[src/rtl/code_sender.sv]
// code_sender: initiator side of the scanner code interface.
// Latches an access code on start, presents it to the scanner with enable held
// high, and waits for code_valid. A timed-out attempt drops enable for GAP_CYC
// cycles so the scanner re-arms, then retries up to MAX_RETRY times. The transfer
// ends with a one-cycle done (accepted) or error (all attempts timed out) pulse.
//
// Ports:
//   clk, rst_n    clock, asynchronous active-low reset
//   start_i       request a transfer (sampled only while idle)
//   abort_i       cancel any transfer, return to idle (priority over start_i)
//   code_in_i     code to send, sampled on the accepting start edge
//   code_valid_i  scanner acknowledge
//   enable_o      scanner enable
//   code_o        latched code while sending, else 0
//   busy_o        high while a transfer is in progress
//   done_o        one-cycle pulse: code accepted
//   error_o       one-cycle pulse: all attempts timed out
//   attempts_o    retries used; held until the next accepted start
module code_sender #(
  parameter int unsigned CODE_W    = 4,
  parameter int unsigned TIMEOUT   = 8,
  parameter int unsigned MAX_RETRY = 2,
  parameter int unsigned GAP_CYC   = 1,
  localparam int unsigned ATT_W    = (MAX_RETRY > 0) ? $clog2(MAX_RETRY + 1) : 1
) (
  input  logic              clk,
  input  logic              rst_n,
  input  logic              start_i,
  input  logic              abort_i,
  input  logic [CODE_W-1:0] code_in_i,
  input  logic              code_valid_i,
  output logic              enable_o,
  output logic [CODE_W-1:0] code_o,
  output logic              busy_o,
  output logic              done_o,
  output logic              error_o,
  output logic [ATT_W-1:0]  attempts_o
);

  // One counter serves both the SEND timeout and the GAP length.
  localparam int unsigned CNT_MAX = (TIMEOUT > GAP_CYC) ? TIMEOUT : GAP_CYC;
  localparam int unsigned CNT_W   = (CNT_MAX > 1) ? $clog2(CNT_MAX) : 1;

  typedef enum logic [2:0] {
    S_IDLE,
    S_SEND,
    S_GAP,
    S_DONE,
    S_FAIL
  } state_e;

  state_e            state_q, state_d;
  logic [CNT_W-1:0]  cnt_q, cnt_d;
  logic [ATT_W-1:0]  att_q, att_d;
  logic [CODE_W-1:0] latch_q, latch_d;

  logic              enable_q, enable_d;
  logic [CODE_W-1:0] code_q, code_d;
  logic              busy_q, busy_d;
  logic              done_q, done_d;
  logic              error_q, error_d;

  // Next-state logic; outputs are decoded from the next state so they line up
  // with the state they describe once registered.
  always_comb begin
    state_d = state_q;
    cnt_d   = cnt_q;
    att_d   = att_q;
    latch_d = latch_q;

    unique case (state_q)
      S_IDLE: begin
        if (start_i && !abort_i) begin
          latch_d = code_in_i;
          att_d   = '0;
          cnt_d   = '0;
          state_d = S_SEND;
        end
      end
      S_SEND: begin
        if (abort_i) begin
          cnt_d   = '0;
          state_d = S_IDLE;
        end else if (code_valid_i) begin
          // An ack on the timeout edge still counts as accepted.
          cnt_d   = '0;
          state_d = S_DONE;
        end else if (cnt_q == CNT_W'(TIMEOUT - 1)) begin
          cnt_d   = '0;
          state_d = (att_q < ATT_W'(MAX_RETRY)) ? S_GAP : S_FAIL;
        end else begin
          cnt_d = cnt_q + CNT_W'(1);
        end
      end
      S_GAP: begin
        if (abort_i) begin
          cnt_d   = '0;
          state_d = S_IDLE;
        end else if (cnt_q == CNT_W'(GAP_CYC - 1)) begin
          cnt_d   = '0;
          att_d   = att_q + ATT_W'(1);
          state_d = S_SEND;
        end else begin
          cnt_d = cnt_q + CNT_W'(1);
        end
      end
      S_DONE:  state_d = S_IDLE;
      S_FAIL:  state_d = S_IDLE;
      default: state_d = S_IDLE;
    endcase

    enable_d = (state_d == S_SEND);
    code_d   = enable_d ? latch_d : '0;
    busy_d   = (state_d != S_IDLE);
    done_d   = (state_d == S_DONE);
    error_d  = (state_d == S_FAIL);
  end

  // State and output registers.
  always_ff @(posedge clk or negedge rst_n) begin
    if (!rst_n) begin
      state_q  <= S_IDLE;
      cnt_q    <= '0;
      att_q    <= '0;
      latch_q  <= '0;
      enable_q <= 1'b0;
      code_q   <= '0;
      busy_q   <= 1'b0;
      done_q   <= 1'b0;
      error_q  <= 1'b0;
    end else begin
      state_q  <= state_d;
      cnt_q    <= cnt_d;
      att_q    <= att_d;
      latch_q  <= latch_d;
      enable_q <= enable_d;
      code_q   <= code_d;
      busy_q   <= busy_d;
      done_q   <= done_d;
      error_q  <= error_d;
    end
  end

  assign enable_o   = enable_q;
  assign code_o     = code_q;
  assign busy_o     = busy_q;
  assign done_o     = done_q;
  assign error_o    = error_q;
  assign attempts_o = att_q;

endmodule

[config.mk]
export PLATFORM = ihp-sg13g2
export DESIGN_NAME = code_sender
export DESIGN_NICKNAME = d
export VERILOG_FILES = /design/src/rtl/code_sender.sv
export SDC_FILE = /design/constraint.sdc
export NUM_CORES = 1
export LEC_CHECK = 0
export BUFFER_PORTS_ARGS = -buffer_cell sg13g2_buf_2
export CAP_MARGIN = 30
export CORE_MARGIN = 24
export CORE_UTILIZATION = 27
export DETAILED_ROUTE_END_ITERATION = 8
export PLACE_DENSITY = 0.56
export SETUP_SLACK_MARGIN = 0.05
export SLEW_MARGIN = 15
export SYNTH_ARGS = -nofsm -noshare
export SYNTH_HDL_FRONTEND = slang
export SYNTH_SLANG_ARGS = --single-unit
[constraint.sdc]
create_clock -name clk -period 0.88 [get_ports clk]
set_input_delay 0.132 -clock clk [delete_from_list [all_inputs] [get_ports clk]]
set_output_delay 0.132 -clock clk [all_outputs]
set_load 0.1 [all_outputs]
==> impl_metrics.py, run 1 <==
metrics = {
    "drt": {
        "route.detailed.drc": 0,
        "wl_um": 3430,
        "viasPerCell": 5.20,
        "wl_per_cell_um": 21.3,
        "first_pass_iters": 4,
        "ant_nets": 0,
        "vias": 837,
        "drt_iter0_drc": 55,
    },
    "timing": {
        "rsz0062_at_grt": "yes",
        "finalCritPeriodShare": 1.10,
        "fin_hold_ws_ps": 168,
        "setup_violations": 15,
        "worstMarginPinSlew_ps": 222,
        "relSlewSlack": 0.911,
        "drv_fanout": 0,
        "final.setup.worst_slack_ps": -85.3,
        "min_period_ps": 965,
        "max_freq_mhz": 1040,
        "final_hold_viol_count": 0,
        "drv_slew": 0,
        "finClkSkew_ps": 3.51,
    },
    "final_layout": {
        "layout.nets": 169,
        "final_cell_mix": "28 x buf_1, 27 x buf_2, 15 x inv_1",
        "final_util": 0.401,
        "layout-drive-gt1-share": 0.385,
        "layout_commonest_cell": "buf_1",
        "finish.instance_area_um2": 2390,
        "n_antenna_cell": 0,
        "fill_cells": 383,
        "area_delta_synth_final_pct": 42.2,
    },
    "die": {
        "initial_utilization": 0.282,
        "ios": 19,
        "die_h_um": 127,
        "die_w_um": 127,
        "num_tap_cells": 0,
        "dieArea_um2": 16100,
        "rows": 20,
        "fp.coreArea_um2": 5950,
    },
    "place": {
        "port_buffers": 18,
        "pre_cts_slack_ps": -126,
        "gp_congestion": 0.483,
        "place_area_um2": 2080,
        "dpl.hpwl_um": 2530,
    },
    "synthesis": {
        "yosys-top-cells-area": "dfrbpq_1 55%, inv_1 5.5%, mux2_1 4.3%",
        "synthesis.nets": 107,
        "syn_avg_cell_area_um2": 17.1,
        "synthCells": 98,
        "yosys_warnings": 1,
        "seq_area_frac_synth": 0.555,
        "ys_ff_latch": 19,
        "yosys.area.top_type": "dfrbpq_1",
        "synth_cell_types": 23,
        "syn_area_um2": 1680,
        "synth_top_area_share": 0.555,
    },
    "critical_path": {
        "worstSetupPathType": "flop to flop",
        "setup.worst_path.end_class": "flop",
        "cp_data_required_time_ps": 960,
        "startpoint_type": "flop",
        "cp_max_fo": 3,
        "worst-endpoint-arrival_ps": 1040,
    },
    "clocking": {
        "clk_pin_slew_ps": 40,
        "cts_tree": "done",
        "htree_levels": 2,
        "clk_latency_ps": 190,
        "clk_path_buf_depth": 2,
        "cts_made_buffers": 5,
        "hold_buffers": 0,
        "cts.sinks": 19,
        "cts-root-buf": "buf_4",
    },
    "global_route": {
        "gr-total-overflow": 0,
        "grt_pass1_vias": 863,
        "grt_usage": 0.0292,
        "antenna_found_initial": 0,
        "grt_pass1_wl_um": 5220,
        "grt_max_degree": 9,
    },
    "pwr": {
        "ir_drop_v": 0.00958,
        "p_per_area_nw_per_um2": 1080,
        "leakagePower_nw": 237,
        "total_power_mw": 2.57,
    },
    "run": {
        "drv_cap": 0,
    },
    "min_path": {
        "hold_path.class": "input pin to asynchronous set/reset pin",
    },
    "outcome": {
        "status": "finished with violations",
        "violations": "setup timing",
    },
}
==> report_power, final <==
group / total (mW) / internal [mW] / switching (mW)
combinational: 0.726 / 0.270 / 0.456
sequential: 1.41 / 1.37 / 0.0405
clock: 0.437 / 0.238 / 0.199
total: 2.57 / 1.88 / 0.696
==> worst paths after layout <==
| check | cells after the start | to | slack [ps] | start |
|---|---|---|---|---|
| max | 5 | attempts_o[1] | -90 | cnt_q[1] |
| min | 1 | state_q[1] | 170 | rst_n |
| max reg2reg | 5 | attempts_o[1] | -90 | cnt_q[1] |
| min reg2reg | 1 | attempts_o[0] | 320 | attempts_o[0] |
| max in group asynchronous | 2 | busy_o | 530 | rst_n |
| min in group clk | 4 | latch_q[3] | 200 | code_in_i[3] |
==> synth_stat cells <==
library cell	n
nand2_1	5
buf_4	1
nor4_2	1
a21oi_1	3
nor2b_1	2
mux2_1	4
inv_1	17
or2_1	2
a21o_1	4
o21ai_1	6
nor2_1	5
nor3_1	8
and3_1	2
nand3b_1	1
nand2b_1	4
and2_1	3
nand3_1	4
nor3_2	1
buf_2	2
mux2_2	1
nor4_1	1
dfrbpq_1	19
a221oi_1	2
==> area by class of cell <==
cell class,instances,area [um^2],share of cell area
clock buffers,7,87.1,0.0365
flip-flops and latches,19,943,0.395
clock inverters,1,5.44,0.00228
multi-input cells,59,693,0.290
repair buffers,58,552,0.231
inverters,17,105,0.0441
==> through the flow <==
step / std cells / setup TNS (ps)
after floorplan: 98 / -1150
after global placement: 143 / -762
after detailed placement: 143 / -877
after CTS: 157 / -744
after global routing: 161 / -1800
final: 161 / -666
==> layer usage <==
| layer | wire length (um) | up-vias | share of wire | GRT usage |
|---|---|---|---|---|
| Metal5 | 0 | - | 0 | 0 |
| Metal4 | 81 | 0 | 0.024 | 0.000585 |
| Metal3 | 1300 | 14 | 0.38 | 0.0417 |
| Metal2 | 2050 | 359 | 0.60 | 0.0792 |
| Metal1 | - | 464 | - | - |
==> registers in the layout, summed over array words and instances, names as in the netlist <==
name and flops:
busy_o 1, done_o 1, code_o 4, error_o 1, latch_q 4, attempts_o 2, cnt_q 3, enable_o 1
state_q 2
==> kinds of logic after synthesis <==
| group | synth area share |
|---|---|
| compound gates | 0.0962 |
| buf+inv | 0.0746 |
| flops | 0.555 |
| mux | 0.0551 |
| simple gates | 0.219 |
==> worst max-delay path: stages, from the launching register on <==
cell,delay (ps)
dfrbpq_2,200
buf_8,80
nor4_2,160
nand3_1,160
a21o_1,140
a21o_1,100
==> what timing repair did <==
item,4_1_cts,5_1_grt
setup buffers,6,4
gates cloned,0,0
setup endpoints to repair,18,19
resized for setup,12,18
pin swaps,16,16
Power figures use the tool's default switching activity.
==> run 2, diff against run 1 <==
CORE_AREA = 24 24 87 90   (was unset)
CORE_MARGIN = unset   (was 24)
CORE_UTILIZATION = unset   (was 27)
DIE_AREA = 0 0 111 114   (was unset)
PLACE_DENSITY = 0.75   (was 0.56)
clock period = 0.9 ns   (was 0.88 ns; I/O delays follow)
==> run 2 against run 1 <==
  * The run still ends with setup timing unresolved
  * Flip-flop and latch count stayed put
  * Critical path type unchanged
  * Sequential power hardly changed
  * First-iteration DRC count is 85% higher
  * Sequential share of layout area is 0.89 points higher
  * Global-route usage is 1.2 points higher
==> impl_metrics.py, run 2 (same netlist as run 1, synthesis figures left out) <==
metrics = {
    "timing": {
        "final_hold_viol_count": 0,
        "worstMarginPinSlew_ps": 218,
        "max_freq_mhz": 955,
        "fin_hold_ws_ps": 130,
        "drv_fanout": 0,
        "final.setup.worst_slack_ps": -147,
        "finClkSkew_ps": 13.7,
        "setup_violations": 16,
        "relSlewSlack": 0.913,
        "min_period_ps": 1050,
        "finalCritPeriodShare": 1.16,
        "drv_slew": 0,
        "rsz0062_at_grt": "yes",
    },
    "die": {
        "num_tap_cells": 0,
        "rows": 16,
        "fp.coreArea_um2": 3800,
        "die_h_um": 114,
        "ios": 19,
        "initial_utilization": 0.441,
        "dieArea_um2": 12700,
        "die_w_um": 111,
    },
    "final_layout": {
        "layout.nets": 167,
        "final_util": 0.614,
        "fin_cells": 159,
        "area_delta_synth_final_pct": 39.0,
        "fill_cells": 188,
        "final_cell_mix": "31 x buf_2, 27 x buf_1, 15 x inv_1",
        "layout-drive-gt1-share": 0.403,
        "layout_commonest_cell": "buf_2",
        "n_antenna_cell": 0,
    },
    "global_route": {
        "grt_pass1_vias": 851,
        "antenna_found_initial": 0,
        "grt_pass1_wl_um": 5510,
        "gr-total-overflow": 0,
        "grt_usage": 0.0413,
        "grt_max_degree": 9,
    },
    "clocking": {
        "cts_tree": "done",
        "clk_pin_slew_ps": 70,
        "htree_levels": 2,
        "clk_latency_ps": 200,
        "hold_buffers": 0,
        "clk_path_buf_depth": 2,
        "cts_made_buffers": 5,
        "cts.sinks": 19,
        "cts-root-buf": "buf_2",
    },
    "drt": {
        "wl_um": 3750,
        "vias": 888,
        "first_pass_iters": 4,
        "drt_iter0_drc": 102,
        "route.detailed.drc": 0,
        "viasPerCell": 5.58,
        "wl_per_cell_um": 23.6,
        "ant_nets": 0,
    },
    "critical_path": {
        "worstSetupPathType": "flop to flop",
        "cp_max_fo": 8,
        "cp_data_required_time_ps": 980,
        "startpoint_type": "flop",
        "setup.worst_path.end_class": "flop",
        "worst-endpoint-arrival_ps": 1130,
    },
    "place": {
        "dpl.hpwl_um": 2510,
        "dp.cells": 140,
        "gp_congestion": 0.474,
        "port_buffers": 18,
        "pre_cts_slack_ps": -100,
    },
    "run": {
        "drv_cap": 0,
    },
    "pwr": {
        "p_per_area_nw_per_um2": 1030,
        "total_power_mw": 2.41,
        "leakagePower_nw": 108,
        "ir_drop_v": 0.00366,
    },
    "outcome": {
        "violations": "setup timing",
        "status": "finished with violations",
    },
    "min_path": {
        "hold_path.class": "input pin to asynchronous set/reset pin",
    },
}
-- run 2: cell count changes in the layout (fill, tap and decap cells not counted) --
cell,change
buf_4,-3
nand2b_2,+1
buf_2,+4
nor2_2,+1
nand2_1,-1
buf_1,-1
nor2_1,-1
inv_4,-1
buf_8,-2
nand2_2,+1
inv_2,+1
nand2b_1,-1
-- run 2: through the flow --
stage / setup TNS, ps / cell area (um^2)
2_1_floorplan: -866 / 1700
3_3_place_gp: -176 / 2030
3_5_place_dp: -564 / 2030
4_1_cts: -378 / 2230
5_1_grt: -2390 / 2330
6_report: -1140 / 2330
-- run 2: power by group --
group / internal (mW) / switching [mW]
Clock: 0.139 / 0.196
Combinational: 0.237 / 0.459
Sequential: 1.33 / 0.0426
Total: 1.71 / 0.698
-- run 2: metal layers --
| layer | global-route usage | vias up | routed length (um) |
|---|---|---|---|
| Metal5 | 0 | - | 0 |
| Metal4 | 0 | 0 | 146 |
| Metal3 | 0.0526 | 26 | 1360 |
| Metal2 | 0.123 | 402 | 2240 |
| Metal1 | - | 460 | - |
-- run 2: final cells by class --
cell class | count | area, um^2 | share of cell area
clock buffers | 7 | 59.9 | 0.0257
clock inverters | 1 | 5.44 | 0.00233
inverters | 17 | 102 | 0.0435
multi-input cells | 59 | 706 | 0.302
flip-flops and latches | 19 | 943 | 0.404
repair buffers | 56 | 517 | 0.222
-- run 2: path summary, 6_finish.rpt --
| check | startpoint | end | cells past startpoint | slack, ps |
|---|---|---|---|---|
| min in group clk | code_in_i[1] | code_o[1] | 4 | 200 |
| worst min-delay path | rst_n | state_q[1] | 1 | 130 |
| worst min register to register | attempts_o[0] | attempts_o[0] | 1 | 320 |
| worst max register to register | cnt_q[1] | busy_o | 5 | -150 |
| worst max-delay path | cnt_q[1] | busy_o | 5 | -150 |
| max in group asynchronous | rst_n | enable_o | 2 | 550 |
-- run 2: worst max-delay path, cell delays in order, from the launching register on --
cell and delay [ps]:
dfrbpq_2 210, nand3_1 130, nand2b_1 130, a221oi_1 190, buf_4 190, nand3b_1 80
-- run 2: timing repair --
action                                  in CTS  in global routing
setup buffers                                5                  6
cloned                                       0                  0
gates resized for setup                     20                 14
endpoints found under the setup margin      20                 20
pin swaps                                   17                 16
==> run 3, diff against run 2 <==
ABC_AREA = 1   (was unset)
CORE_AREA = 25 25 88 91   (was 24 24 87 90)
CTS_CLUSTER_SIZE = 7   (was unset)
DIE_AREA = 0 0 113 116   (was 0 0 111 114)
PLACE_DENSITY = 0.73   (was 0.75)
==> run 3 against run 2 <==
  * The flow still finishes with violations (setup timing)
  * Sequential share of layout area increased by 5.5 points
  * Total power down 0.87%
  * Area after synthesis decreased by 4.3%
  * Critical path type unchanged
  * Largest cell class unchanged
  * Largest power group unchanged
  * Highest routed layer unchanged
==> impl_metrics.py, run 3 <==
metrics = {
    "outcome": {
        "status": "finished with violations",
        "violations": "setup timing",
    },
    "clocking": {
        "cts_made_buffers": 5,
        "cts-root-buf": "buf_2",
        "clk_path_buf_depth": 2,
        "htree_levels": 2,
        "clk_pin_slew_ps": 60,
        "cts.sinks": 19,
        "cts_tree": "done",
        "clk_latency_ps": 190,
    },
    "final_layout": {
        "area_delta_synth_final_pct": 28.2,
        "n_antenna_cell": 0,
        "final_util": 0.514,
        "final_cell_mix": "26 x buf_2, 22 x buf_1, 12 x nand2_2",
        "layout_commonest_cell": "buf_2",
        "layout-drive-gt1-share": 0.436,
        "layout.nets": 148,
    },
    "die": {
        "rows": 17,
        "ios": 19,
        "initial_utilization": 0.400,
        "die_h_um": 116,
        "dieArea_um2": 13100,
        "die_w_um": 113,
        "num_tap_cells": 0,
        "fp.coreArea_um2": 4010,
    },
    "global_route": {
        "grt_pass1_wl_um": 4510,
        "gr-total-overflow": 0,
        "grt_usage": 0.0325,
        "grt_max_degree": 9,
        "grt_pass1_vias": 751,
        "antenna_found_initial": 0,
    },
    "drt": {
        "wl_per_cell_um": 21.2,
        "wl_metal4_um": 46,
        "drt_iter0_drc": 20,
        "first_pass_iters": 2,
        "vias": 728,
        "metal2_length_um": 1760,
        "wl_um": 2960,
        "route.detailed.drc": 0,
        "ant_nets": 0,
        "viasPerCell": 5.20,
        "dr_wl_metal3_um": 1160,
    },
    "critical_path": {
        "critPathMaxStageDelay_ps": 210,
        "cp_top_family": "simple AND/OR/NAND/NOR gates",
        "worstSetupPathType": "flop to flop",
        "cp_slowest_cell": "dfrbpq_2",
        "cp_data_required_time_ps": 960,
        "cp_max_fo": 3,
        "startpoint_type": "flop",
        "worst-endpoint-arrival_ps": 1010,
        "cp.buffers_inverters": 1,
        "cp_cell_sequence": "nand3_1, o21ai_1, nand2_2, nand2_2, nand2_2, inv_2, nand3b_1",
        "cp_common_cell": "nand2_2",
        "setup.worst_path.end_class": "flop",
    },
    "min_path": {
        "hold_path.class": "input pin to flop",
    },
    "synthesis": {
        "syn_area_um2": 1610,
        "synthesis.nets": 100,
        "yosysMostFrequentCell": "dfrbpq_1",
        "synthCells": 91,
        "syn_avg_cell_area_um2": 17.6,
        "yosys-top-cells-area": "dfrbpq_1 58%, nand2_2 4.7%, mux2_1 4.5%",
        "synth_flop_cell": "dfrbpq_1",
        "ys_ff_latch": 19,
        "seq_area_frac_synth": 0.580,
        "yosys.area.top_type": "dfrbpq_1",
        "synth_top_cells_by_count": "19 x dfrbpq_1, 10 x nand2_1, 9 x inv_1",
        "yosys_warnings": 1,
        "synth_cell_types": 20,
        "synth_top_area_share": 0.580,
    },
    "run": {
        "drv_cap": 0,
    },
    "timing": {
        "drv_slew": 0,
        "max_freq_mhz": 1060,
        "final.setup.worst_slack_ps": -40.5,
        "worstMarginPinSlew_ps": 220,
        "setup_violations": 12,
        "final_hold_viol_count": 0,
        "drv_fanout": 0,
        "min_period_ps": 941,
        "rsz0062_at_grt": "yes",
        "relSlewSlack": 0.912,
        "finalCritPeriodShare": 1.05,
        "finClkSkew_ps": 7.92,
    },
    "pwr": {
        "ir_drop_v": 0.0109,
        "total_power_mw": 2.39,
        "leakagePower_nw": 131,
        "p_per_area_nw_per_um2": 1160,
    },
    "place": {
        "port_buffers": 18,
        "gp_congestion": 0.488,
        "dpl.hpwl_um": 2220,
    },
}
==> run 3: stage by stage <==
stage	instances	area, um^2	hold slack [ps]	setup slack (ps)	setup TNS, ps
final	140	2060	145	-40.5	-299
after global routing	140	2060	119	-132	-1390
after CTS	134	1990	140	-44.3	-224
after detailed placement	123	1890	312	-47.8	-218
after global placement	123	1890	304	15.1	0
after floorplan	91	1620	195	-39.0	-213
==> run 3: cell families after synthesis <==
| group | count (synthesis) | share of synthesized area |
|---|---|---|
| compound gates | 10 | 0.0576 |
| buf+inv | 15 | 0.0621 |
| flops | 19 | 0.580 |
| mux | 4 | 0.0452 |
| simple gates | 43 | 0.255 |
==> run 3: cell type report <==
| class | instances | area [um^2] |
|---|---|---|
| clock buffers | 7 | 59.9 |
| clock inverters | 1 | 5.44 |
| fillers | 247 | 1950 |
| inverters | 15 | 109 |
| multi-input cells | 57 | 604 |
| flip-flops and latches | 19 | 945 |
| repair buffers | 41 | 336 |
==> run 3: final timing paths <==
check | startpoint | cells after the start | end | slack, ps
min in group asynchronous | rst_n | 1 | state_q[1] | 150
setup reg to reg | cnt_q[2] | 7 | busy_o | -40
setup / recovery | cnt_q[2] | 7 | busy_o | -40
max in group asynchronous | rst_n | 2 | latch_q[0] | 490
hold / removal | code_in_i[1] | 2 | latch_q[1] | 140
hold reg to reg | cnt_q[2] | 2 | cnt_q[2] | 320
==> run 3: repair_timing <==
item	CTS	global route
endpoints found under the setup margin	13	18
hold buffers	0	0
setup buffers	3	6
pin swaps	2	10
resized for setup	4	9
==> run 3: layer usage <==
layer | part of all wire | track usage | vias up
Metal1 | - | - | 402
Metal2 | 0.59 | 0.0833 | 318
Metal3 | 0.39 | 0.0498 | 8
Metal4 | 0.016 | 0 | 0
Metal5 | 0 | 0 | -
==> run 3: power breakdown <==
part	total (mW)	switching (mW)	internal (mW)
Clock	0.320	0.181	0.138
Combinational	0.673	0.465	0.208
Sequential	1.39	0.0407	1.35
==> run 3: worst register-to-register path, stage by stage (launching register included) <==
cell and delay, ps:
dfrbpq_2 210, nand3_1 150, o21ai_1 150, nand2_2 70, nand2_2 40, nand2_2 70, inv_2 40, nand3b_1 80
